**config.mk**
```make
export PLATFORM = ihp-sg13g2
export DESIGN_NAME = opdiv_radix2
export DESIGN_NICKNAME = d
export VERILOG_FILES = /design/src/rtl/opdiv_radix2.sv
export SDC_FILE = /design/constraint.sdc
export NUM_CORES = 1
export LEC_CHECK = 0
export ABC_AREA = 1
export BUFFER_PORTS_ARGS = -buffer_cell sg13g2_buf_1
export CAP_MARGIN = 0
export CORE_ASPECT_RATIO = 0.8
export CORE_MARGIN = 20
export CORE_UTILIZATION = 65
export CTS_BUF_LIST = sg13g2_buf_8
export CTS_CLUSTER_SIZE = 5
export DETAILED_ROUTE_END_ITERATION = 16
export PLACE_DENSITY = 0.88
export SLEW_MARGIN = 0
export SYNTH_ARGS = -nofsm -noshare
export SYNTH_HDL_FRONTEND = slang
export SYNTH_SLANG_ARGS = --single-unit
```
**constraint.sdc**
```tcl
create_clock -name clock -period 6.5 [get_ports clock]
set_input_delay 0.65 -clock clock [delete_from_list [all_inputs] [get_ports clock]]
set_output_delay 0.65 -clock clock [all_outputs]
set_load 0.05 [all_outputs]
```
**src/rtl/opdiv_radix2.sv**
```systemverilog
// Sequential radix-2 restoring divider: DIV/DIVU/REM/REMU, one op in flight.
// Optional OPDIV_EARLY_TERM_EN starts iteration at the dividend's leading one.
module opdiv_radix2 #(
  parameter int WIDTH = 32
) (
  input  logic             clock,
  input  logic             reset,
  input  logic             in_valid_i,
  output logic             in_ready_o,
  input  logic [1:0]       op_i,
  input  logic [WIDTH-1:0] a_i,
  input  logic [WIDTH-1:0] b_i,
  input  logic             flush_i,
  output logic             out_valid_o,
  input  logic             out_ready_i,
  output logic [WIDTH-1:0] result_o
);

  localparam int KW = $clog2(WIDTH);

  typedef enum logic [2:0] {
    IDLE, PREP, CALC, FIXUP, DONE
  } state_t;

  state_t           state;
  logic [1:0]       op_q;
  logic [WIDTH-1:0] a_q;
  logic [WIDTH-1:0] b_q;
  logic [WIDTH-1:0] rem_q;
  logic [WIDTH-1:0] quo_q;
  logic             sa_q;
  logic             sb_q;
  logic [KW-1:0]    k_q;

  logic             is_signed;
  logic             a_neg;
  logic             b_neg;
  logic [WIDTH-1:0] a_mag;
  logic [WIDTH-1:0] b_mag;
  logic             div_zero;
  logic             ovf;
  logic [KW-1:0]    k_init;
  logic [WIDTH:0]   t;
  logic [WIDTH:0]   diff;
  logic             ge;
  logic [WIDTH-1:0] q_fix;
  logic [WIDTH-1:0] r_fix;

  assign in_ready_o  = (state == IDLE);
  assign out_valid_o = (state == DONE);

  always_comb begin
    is_signed = ~op_q[0];
    a_neg     = is_signed & a_q[WIDTH-1];
    b_neg     = is_signed & b_q[WIDTH-1];
    a_mag     = a_neg ? -a_q : a_q;
    b_mag     = b_neg ? -b_q : b_q;
    div_zero  = (b_q == '0);
    ovf       = is_signed
              && (a_q == {1'b1, {(WIDTH-1){1'b0}}})
              && (b_q == '1);
`ifdef OPDIV_EARLY_TERM_EN
    k_init = '0;
    for (int i = 0; i < WIDTH; i++)
      if (a_mag[i]) k_init = KW'(i);
`else
    k_init = KW'(WIDTH-1);
`endif
    // rem < |b| always, so the shifted value never needs more than WIDTH+1 bits
    t     = {rem_q, a_q[k_q]};
    diff  = t - {1'b0, b_q};
    ge    = ~diff[WIDTH];
    q_fix = (sa_q ^ sb_q) ? -quo_q : quo_q;
    r_fix = sa_q ? -rem_q : rem_q;
  end

  always_ff @(posedge clock or posedge reset) begin
    if (reset) begin
      state    <= IDLE;
      op_q     <= '0;
      a_q      <= '0;
      b_q      <= '0;
      rem_q    <= '0;
      quo_q    <= '0;
      sa_q     <= 1'b0;
      sb_q     <= 1'b0;
      k_q      <= '0;
      result_o <= '0;
    end else if (flush_i) begin
      state <= IDLE;
    end else begin
      unique case (state)
        IDLE: begin
          if (in_valid_i) begin
            op_q  <= op_i;
            a_q   <= a_i;
            b_q   <= b_i;
            state <= PREP;
          end
        end
        PREP: begin
          sa_q <= a_neg;
          sb_q <= b_neg;
          if (div_zero) begin
            result_o <= op_q[1] ? a_q : '1;
            state    <= DONE;
          end else if (ovf) begin
            result_o <= op_q[1] ? '0 : a_q;
            state    <= DONE;
          end else begin
            a_q   <= a_mag;
            b_q   <= b_mag;
            rem_q <= '0;
            quo_q <= '0;
            k_q   <= k_init;
            state <= CALC;
          end
        end
        CALC: begin
          rem_q      <= ge ? diff[WIDTH-1:0] : t[WIDTH-1:0];
          quo_q[k_q] <= ge;
          if (k_q == '0) state <= FIXUP;
          else           k_q   <= k_q - 1'b1;
        end
        FIXUP: begin
          result_o <= op_q[1] ? r_fix : q_fix;
          state    <= DONE;
        end
        DONE: begin
          if (out_ready_i) state <= IDLE;
        end
        default: state <= IDLE;
      endcase
    end
  end

endmodule
```
==> results of run 1 <==
==> per-stage QoR <==
step / hold WS [ns] / instances
floorplan: 0.2773 / 2076
global placement: 0.2771 / 2170
detailed placement: 0.2812 / 2170
CTS: 0.2898 / 2231
global route: 0.3081 / 2231
finish: 0.2904 / 2231
==> layout make-up <==
type / count / area (sq um) / share of cell area
sequential: 172 / 8426 / 0.3206
inverter: 253 / 1419 / 0.05398
timing repair buffer: 262 / 1901 / 0.07234
clock buffer: 49 / 1156 / 0.04397
clock inverter: 12 / 65.32 / 0.002485
multi-input combinational: 1483 / 13320 / 0.5067
==> registers in the layout, indices dropped and copies added, names as in the netlist <==
name      count
a_q          32
b_q          32
k_q           5
op_q          2
quo_q        32
rem_q        32
result_o     32
sa_q          1
sb_q          1
state         3
==> power groups by stage <==
stage	clock, mW	combinational, mW	sequential, mW
finish	0.887	2.60	2.21
floorplan	0	2.00	2.15
global route	0.926	2.82	2.24
global placement	0	2.40	2.20
CTS	0.880	2.52	2.20
detailed placement	0	2.49	2.21
==> metal layers <==
layer   share of wire  vias up  GRT usage
Metal5         0.0070        -  0.0003131
Metal4          0.079       45   0.008565
Metal3           0.48      874     0.2478
Metal2           0.44     6544     0.3127
Metal1              -     7116          -
==> worst min path at each step <==
stage | to | slack [ns] | cells after the start
global placement | result_o[22]$_DFFE_PP0P_ | 0.28 | 2
floorplan | rem_q[24]$_DFFE_PP0P_ | 0.28 | 2
global route | result_o[12]$_DFFE_PP0P_ | 0.31 | 2
detailed placement | result_o[21]$_DFFE_PP0P_ | 0.28 | 2
finish | result_o[22]$_DFFE_PP0P_ | 0.29 | 2
CTS | result_o[22]$_DFFE_PP0P_ | 0.29 | 2
==> placed cells by master, fill, tap and decap left out, types with 2 or more instances in the layout <==
| cell | instances |
|---|---|
| a21oi_2 | 3 |
| nor2_1 | 237 |
| buf_1 | 262 |
| and2_1 | 6 |
| nand2_1 | 325 |
| nor2_2 | 50 |
| a22oi_1 | 21 |
| inv_2 | 14 |
| a21oi_1 | 201 |
| o21ai_1 | 270 |
| nand2_2 | 41 |
| nor2b_1 | 16 |
| xnor2_1 | 47 |
| nor4_1 | 8 |
| nor3_1 | 20 |
| nor4_2 | 2 |
| buf_8 | 49 |
| inv_4 | 3 |
| mux2_1 | 16 |
| nand3b_1 | 29 |
| dfrbpq_1 | 172 |
| nand4_1 | 6 |
| inv_1 | 248 |
| nand3_1 | 136 |
| a21o_1 | 11 |
| nand2b_1 | 25 |
| xor2_1 | 8 |
==> tightest hold or removal path, cell delays in order, from the launching register on <==
cell and delay [ns]:
dfrbpq_1 0.17, nand2_1 0.04, o21ai_1 0.04
==> logic make-up (layout without fill, tap and decap cells) <==
| kind of cell | count (synthesis) | in the layout | synth area share |
|---|---|---|---|
| DFF | 172 | 172 | 0.3374 |
| AOI/OAI and AO/OA | 507 | 507 | 0.1881 |
| xor gates and xnor gates | 55 | 55 | 0.03196 |
| and+or+nand+nor | 905 | 905 | 0.3015 |
| muxes | 16 | 16 | 0.01162 |
| buffers and inverters | 421 | 576 | 0.1295 |
==> summary.txt, run 1 <==
Syn. warnings = 1
Fillers = 1,818
DRC violation count after routing = 0
Rel. slew slack = 0.7101
# clock sinks = 172
CTS Buf Count = 49
Crit end category = flop
Number of hold buffers added after CTS = 0
Synth area leaders = dfrbpq_1 34%, o21ai_1 9.8%, nand2_1 9.4%
Origin of the worst setup path = b_q[0]$_DFFE_PP0P_
Dpl hpwl = 48,690 microns
Final RePlAce weighted congestion = 0.5888
P per Cell Area = 216.7 nW/um^2
Worst Setup EP = quo_q[16]$_DFFE_PP0P_
Largest net degree at the start of global routing = 17
Largest fanout on the critical path = 8
Synth area leader = dfrbpq_1
End of the worst register-to-register path = quo_q[16]$_DFFE_PP0P_
Final TNS setup = 0 ns
Starting Density = 0.6709
Period Utilization, post-route = 0.6897
Violated checks = max-fanout violations
Max-cap violations = 0
Area share of the largest cell type after synthesis = 0.3374
Synth Register Bits = 172
CTS tree = built
Routed WL per cell = 26.94 microns
CP required = 6.68 ns
Num rows = 45
Area post-placement = 25,060 sq um
Die area = 55,810 sq um
Fin crit period = 4.483 ns
Global-route wire length before repair = 91,790 microns
CTS clk-pin slew, worst paths = 0.03 ns
Syn Nets = 2,147
Hold Path Origin = result_o[22]$_DFFE_PP0P_
Distinct cells, synth = 35
Most frequent cell after synthesis = nand2_1
Top_reg_cell synth = dfrbpq_1
Pins Over Slew Limit = 0
Critical path's slowest cell = dfrbpq_1
Reg2Reg Setup Slack = 2.02 ns
Final Cell Area = 26,290 sq um
Chip height = 215.3 microns
GRT Total Usage = 0.1407
Sw Ratio = 0.4227
Vias per cell = 6.535
Clock root buffer = buf_8
Buffer depth of the longest clock path = 3
Metal2 wire length = 26,290 microns
Max Freq = 223.1 MHz
P_int = 3.287 mW
Clk pwr share = 0.156
CP delay by family, top = simple AND/OR/NAND/NOR gates
Register area share after synthesis = 0.3374
Post-Syn Instances = 2,076
Max Clock Skew = 0.01060 ns
Sequential share of power = 0.388
DRT Pass-1 Iters = 7
Buffers and inverters on the worst path = 5
Initial antenna violation count = 0
Postcts setup bufs = 0
Post-cts resize count = 0
Worst vdd ir = 7.413 mV
ANT nets after route = 0
GRT overflow = 0
NumNets Final = 2,292
Vias in the first global route = 13,690
Metal3 WL = 28,640 microns
Inserted Diodes = 0
Setup WS pre-CTS = 2.159 ns
Max-fanout violation count = 1
Sw power = 2.407 mW
R2r worst-path depth = 42
Final hold violation count = 0
Number of cells on the critical path = 42
IO buf count = 104
Synthesized area per cell = 12.03 sq um
DR WL Metal4 = 4760 microns
DRT Wirelength = 60,110 microns
RSZ-0062 raised after global routing = no
Final setup violation count = 0
Skew-Pair Late Insertion Delay = 0.31 ns
IO Count = 105
Tap cells = 0
Total power = 5.696 mW
Critical Path Max Stage Delay = 0.24 ns
CTS H-tree depth = 5
Status = finished, violations left
Starting DRT DRC Count = 1,184
Area grow syn2layout = 5.237%
Core area = 37,230 sq um
Final core occ = 0.7060
Critical Path AT = 4.66 ns
Logic pwr share = 0.456
Crit Path Class = reg -> reg
Synthesized cell area = 24,980 sq um
Most common library cells after synthesis = 325 x nand2_1, 270 x o21ai_1, 237 x nor2_1
Hold crit path type = reg -> reg
Via count = 14,580
Worst-Margin Slew = 0.7269 ns
Die Wd = 259.2 microns
R2R Path Start = b_q[0]$_DFFE_PP0P_
Layout cell share with drive strength beyond 1 = 0.07441
Leak Pwr = 824.0 nW
CP startpoint kind = flop
PnR worst setup slack = 2.017 ns
Power figures use the tool's default switching activity.
==> run 2: changes to the inputs <==
Settings changed: CORE_UTILIZATION 65 to 57, PLACE_DENSITY 0.88 to 0.82.
Clock period 6.5 ns to 4.01 ns, I/O delays scaled along.
==> summary.txt, run 2 (synthesis results as in run 1) <==
Status = finished, violations left (unchanged)
Violated checks = max-fanout violations (unchanged)
Vias in the first global route = 13,840 (was 13,690)
Fin crit period = 3.762 ns (was 4.483 ns)
Number of hold buffers added after CTS = 0 (unchanged)
Die area = 62,270 sq um (was 55,810 sq um)
Vias per cell = 6.523 (was 6.535)
CTS H-tree depth = 5 (unchanged)
Pins Over Slew Limit = 0 (unchanged)
Rel. slew slack = 0.8354 (was 0.7101)
Final core occ = 0.6281 (was 0.7060)
Via count = 14,760 (was 14,580)
Max-cap violations = 0 (unchanged)
Num rows = 48 (was 45)
# clock sinks = 172 (unchanged)
Final RePlAce weighted congestion = 0.5630 (was 0.5888)
Fillers = 2,255 (was 1,818)
Critical Path Max Stage Delay = 0.23 ns (was 0.24 ns)
Critical path's slowest cell = dfrbpq_1 (unchanged)
GRT Total Usage = 0.1295 (was 0.1407)
Largest net degree at the start of global routing = 17 (unchanged)
DRT Wirelength = 62,650 microns (was 60,110 microns)
Buffer depth of the longest clock path = 3 (unchanged)
CP delay by family, top = simple AND/OR/NAND/NOR gates (unchanged)
Dpl hpwl = 50,200 microns (was 48,690 microns)
Final TNS setup = 0 ns (unchanged)
Most common library cell in the layout ignoring fill and taps = nand2_1 (unchanged)
IO Count = 105 (unchanged)
CTS clk-pin slew, worst paths = 0.03 ns (about the same)
Post-Place Cells = 2,181 (was 2,170)
DRC violation count after routing = 0 (unchanged)
Leak Pwr = 1123 nW (was 824.0 nW)
Largest fanout on the critical path = 8 (unchanged)
Global-route wire length before repair = 94,980 microns (was 91,790 microns)
Final setup violation count = 0 (unchanged)
Worst vdd ir = 10.11 mV (was 7.413 mV)
Final Cell Area = 26,640 sq um (was 26,290 sq um)
NumNets Final = 2,323 (was 2,292)
IO buf count = 104 (unchanged)
Die Wd = 274.0 microns (was 259.2 microns)
Crit-path most repeated cell = nand2_1
Inserted Diodes = 0 (unchanged)
Clock root buffer = buf_8 (unchanged)
Crit end category = flop (unchanged)
Hold crit path type = in -> reg (was reg -> reg)
DR WL Metal4 = 4982 microns (was 4760 microns)
Core area = 42,410 sq um (was 37,230 sq um)
Max-fanout violation count = 1 (unchanged)
Crit Path Class = reg -> reg (unchanged)
CP required = 4.20 ns (was 6.68 ns)
Metal3 WL = 30,220 microns (was 28,640 microns)
Skew-Pair Late Insertion Delay = 0.31 ns (about the same)
Critical Path AT = 3.95 ns (was 4.66 ns)
Most frequent cells in the layout = 317 x nand2_1, 270 x o21ai_1, 262 x buf_1 (was 325 x nand2_1, 270 x o21ai_1, 262 x buf_1)
CTS tree = built (unchanged)
Layout cell share with drive strength beyond 1 = 0.09240 (was 0.07441)
Final hold violation count = 0 (unchanged)
Starting DRT DRC Count = 1,114 (was 1,184)
CTS Buf Count = 49 (unchanged)
Area grow syn2layout = 6.654% (was 5.237%)
DRT Pass-1 Iters = 6 (was 7)
Metal2 wire length = 27,100 microns (was 26,290 microns)
Hold Worst Slack = 0.2703 ns (was 0.2904 ns)
Max Freq = 265.8 MHz (was 223.1 MHz)
Chip height = 227.2 microns (was 215.3 microns)
CP startpoint kind = flop (unchanged)
Non-Filler Instances = 2,262 (was 2,231)
GRT overflow = 0 (unchanged)
Starting Density = 0.5889 (was 0.6709)
Tap cells = 0 (unchanged)
Area post-placement = 25,160 sq um (was 25,060 sq um)
Max Clock Skew = 0.01691 ns (was 0.01060 ns)
P per Cell Area = 355.4 nW/um^2 (was 216.7 nW/um^2)
Routed WL per cell = 27.70 microns (was 26.94 microns)
Worst-Margin Slew = 0.4127 ns (was 0.7269 ns)
Period Utilization, post-route = 0.9382 (was 0.6897)
ANT nets after route = 0 (unchanged)
Initial antenna violation count = 0 (unchanged)
Buffers and inverters on the worst path = 4 (was 5)
-- run 2: cell count changes in the layout (fill, tap and decap cells not counted), moves of 5 or more --
cell,before,now
nand2_1,325,317
nand2_2,41,49
buf_4,0,5
buf_2,0,26
-- run 2: layout make-up --
type                            count  area [sq um]  share of cell area
Sequential cell                   172          8428              0.3164
Inverter                          253          1424             0.05347
Timing Repair Buffer              293          2210             0.08296
Clock buffer                       49          1156             0.04339
Clock inverter                     12         65.32            0.002452
Multi-Input combinational cell   1483         13360              0.5014
-- run 2: power by group --
| part | internal (mW) | switching (mW) |
|---|---|---|
| clock | 0.904 | 0.556 |
| sequential | 3.11 | 0.476 |
| combinational | 1.41 | 3.01 |
| total | 5.42 | 4.05 |
-- run 2: routing by layer --
| metal | GRT usage | up-vias | part of all wire |
|---|---|---|---|
| Metal1 | - | 7174 | - |
| Metal2 | 0.2945 | 6743 | 0.43 |
| Metal3 | 0.2263 | 797 | 0.48 |
| Metal4 | 0.004198 | 41 | 0.080 |
| Metal5 | 0.0004918 | - | 0.0057 |
-- run 2: worst paths after layout --
check,endpoint,startpoint,slack [ns],cells after the start
min in group asynchronous,a_q[29]$_DFFE_PP0P_,reset,0.58,2
min,op_q[0]$_DFFE_PP0P_,op_i[0],0.27,3
min reg2reg,result_o[12]$_DFFE_PP0P_,result_o[12]$_DFFE_PP0P_,0.29,2
max reg2reg,rem_q[11]$_DFFE_PP0P_,k_q[1]$_DFFE_PP0P_,0.25,38
max in group asynchronous,quo_q[13]$_DFFE_PP0P_,reset,2.32,6
max,rem_q[11]$_DFFE_PP0P_,k_q[1]$_DFFE_PP0P_,0.25,38
-- run 2: timing repair --
action,in CTS,in global routing
gates resized for setup,1,41
setup buffers,0,20
endpoints found under the setup margin,13,136
pin swaps,0,6
-- run 2: metrics by stage --
step	power, mW	worst slack, ns
2_1_floorplan	6.716	0.4779
3_3_place_gp	7.588	0.1440
3_5_place_dp	7.725	0.01203
4_1_cts	9.203	0.03384
5_1_grt	9.960	-0.03553
6_report	9.468	0.2478
-- run 2: worst reg2reg max path, delay by kind of cell, from the launching register on --
family	cells	stage delay (ns)
and+or+nand+nor	32	2.56
buffers and inverters	4	0.58
DFF	1	0.23
xor gates and xnor gates	1	0.22
AOI/OAI and AO/OA	1	0.05
==> run 3: changes to the inputs <==
Settings changed: REMOVE_ABC_BUFFERS set to 1.
==> summary.txt, run 3 (synthesis results as in run 1) <==
Status = finished, violations left (unchanged)
Violated checks = max-fanout violations (unchanged)
Area grow syn2layout = 6.625% (was 6.654%)
Chip height = 227.2 microns (unchanged)
Tap cells = 0 (unchanged)
Worst vdd ir = 9.977 mV (was 10.11 mV)
Post-Place Cells = 2,193 (was 2,181)
Global-route wire length before repair = 87,830 microns (was 94,980 microns)
Non-Filler Instances = 2,261 (was 2,262)
IO Count = 105 (unchanged)
DRC violation count after routing = 0 (unchanged)
Critical Path Max Stage Delay = 0.23 ns (about the same)
Hold Path Origin = op_i[1] (was op_i[0])
Worst-Margin Slew = 0.5361 ns (was 0.4127 ns)
Initial antenna violation count = 0 (unchanged)
CP delay by family, top = simple AND/OR/NAND/NOR gates (unchanged)
Core area = 42,410 sq um (unchanged)
Buffer depth of the longest clock path = 3 (unchanged)
Vias in the first global route = 13,680 (was 13,840)
Final RePlAce weighted congestion = 0.5293 (was 0.5630)
Most frequent cells in the layout = 323 x nand2_1, 270 x o21ai_1, 267 x buf_1 (was 317 x nand2_1, 270 x o21ai_1, 262 x buf_1)
Rel. slew slack = 0.7862 (was 0.8354)
Max-fanout violation count = 1 (unchanged)
Clk pwr share = 0.161 (was 0.154)
CP startpoint kind = flop (unchanged)
Starting DRT DRC Count = 940 (was 1,114)
DRT Pass-1 Iters = 5 (was 6)
Crit end category = flop (unchanged)
Buffers and inverters on the worst path = 3 (was 4)
Critical Path AT = 3.88 ns (was 3.95 ns)
Max Freq = 271.1 MHz (was 265.8 MHz)
P per Cell Area = 343.9 nW/um^2 (was 355.4 nW/um^2)
Most common library cell in the layout ignoring fill and taps = nand2_1 (unchanged)
Max Clock Skew = 0.01013 ns (was 0.01691 ns)
Critical path's slowest cell = dfrbpq_1 (unchanged)
Skew-Pair Late Insertion Delay = 0.31 ns (about the same)
Leak Pwr = 1108 nW (was 1123 nW)
Logic pwr share = 0.456 (was 0.467)
Routed WL per cell = 24.89 microns (was 27.70 microns)
CTS clk-pin slew, worst paths = 0.03 ns (about the same)
Clock root buffer = buf_8 (unchanged)
Layout cell share with drive strength beyond 1 = 0.08580 (was 0.09240)
Pins Over Slew Limit = 0 (unchanged)
CTS H-tree depth = 5 (unchanged)
Num rows = 48 (unchanged)
R2R Path Start = a_q[1]$_DFFE_PP0P_ (was k_q[1]$_DFFE_PP0P_)
Sequential share of power = 0.383 (was 0.379)
ANT nets after route = 0 (unchanged)
P_int = 5.392 mW (was 5.421 mW)
Crit Path Class = reg -> reg (unchanged)
Final core occ = 0.6279 (was 0.6281)
Final hold violation count = 0 (unchanged)
Fin crit period = 3.688 ns (was 3.762 ns)
Origin of the worst setup path = a_q[1]$_DFFE_PP0P_ (was k_q[1]$_DFFE_PP0P_)
IO buf count = 104 (unchanged)
Fillers = 2,344 (was 2,255)
CTS tree = built (unchanged)
GRT Total Usage = 0.1169 (was 0.1295)
Sw power = 3.764 mW (was 4.046 mW)
CTS Buf Count = 49 (unchanged)
Final Cell Area = 26,630 sq um (was 26,640 sq um)
Sw Ratio = 0.4110 (was 0.4273)
Vias per cell = 6.268 (was 6.523)
Area post-placement = 25,290 sq um (was 25,160 sq um)
DRT Wirelength = 56,280 microns (was 62,650 microns)
# clock sinks = 172 (unchanged)
GRT overflow = 0 (unchanged)
Largest fanout on the critical path = 8 (unchanged)
Period Utilization, post-route = 0.9197 (was 0.9382)
Hold Worst Slack = 0.2756 ns (was 0.2703 ns)
Hold crit path type = in -> reg (unchanged)
Largest net degree at the start of global routing = 17 (unchanged)
Inserted Diodes = 0 (unchanged)
Dpl hpwl = 44,850 microns (was 50,200 microns)
Via count = 14,170 (was 14,760)
Starting Density = 0.5889 (unchanged)
Max-cap violations = 0 (unchanged)
Final setup violation count = 0 (unchanged)
CP required = 4.20 ns (about the same)
Die area = 62,270 sq um (unchanged)
NumNets Final = 2,322 (was 2,323)
Die Wd = 274.0 microns (unchanged)
==> run 3: changes by cell type in the layout (fill, tap and decap cells not counted) <==
cell,delta
inv_4,-1
nor2_2,-1
nand2_1,+6
nand2_2,-6
dfrbpq_2,-1
buf_8,+3
buf_2,-9
buf_1,+5
dfrbpq_1,+1
nor2_1,+1
inv_1,+1
==> run 3: metrics by stage <==
step                      TNS, ns  total power, mW  setup slack [ns]
after floorplan            -14.98            6.377           -0.4739
after global placement          0            7.426            0.2674
after detailed placement        0            7.564            0.1594
after CTS                       0            9.051            0.1404
after global routing      -0.1503            9.709          -0.02224
final                           0            9.158            0.3219
==> run 3: path summary, 6_finish.rpt <==
check	endpoint	slack, ns	cells past startpoint
max	result_o[6]$_DFFE_PP0P_	0.32	36
min	op_q[1]$_DFFE_PP0P_	0.28	3
max reg2reg	result_o[6]$_DFFE_PP0P_	0.32	36
min reg2reg	result_o[12]$_DFFE_PP0P_	0.29	2
max in group asynchronous	result_o[9]$_DFFE_PP0P_	2.50	6
min in group asynchronous	quo_q[22]$_DFFE_PP0P_	0.49	2
==> run 3: per-layer routing <==
metal	share of wire	GRT usage	wire, microns	vias up
Metal4	0.068	0.006786	3810	16
Metal1	-	-	-	7180
Metal5	0.0027	0	152	-
Metal2	0.48	0.2823	27230	6361
Metal3	0.45	0.1897	25090	615
==> run 3: worst reg2reg max path: cells and delay by family (launching register included) <==
kind,cells,stage delay [ns]
buffers and inverters,3,0.48
DFF,1,0.23
muxes,1,0.17
and+or+nand+nor,32,2.70
==> run 3: power by group through the flow <==
stage | Combinational [mW] | Sequential (mW) | Clock (mW)
after global routing | 4.60 | 3.56 | 1.55
after detailed placement | 4.05 | 3.52 | 0
after global placement | 3.93 | 3.50 | 0
final | 4.18 | 3.51 | 1.47
after floorplan | 2.72 | 3.65 | 0
after CTS | 4.08 | 3.50 | 1.47
==> run 3: final cells by class <==
class	count	area [sq um]	area share
clock buffer	49	1156	0.04340
clock inverter	12	65.32	0.002453
inverter	253	1419	0.05328
multi-input combinational	1483	13330	0.5005
sequential	172	8426	0.3164
timing repair buffer	292	2235	0.08393
==> run 3: timing repair <==
item	CTS	global route
setup endpoints to repair	0	133
setup buffers	0	7
hold buffers	0	0
gates resized for setup	0	19
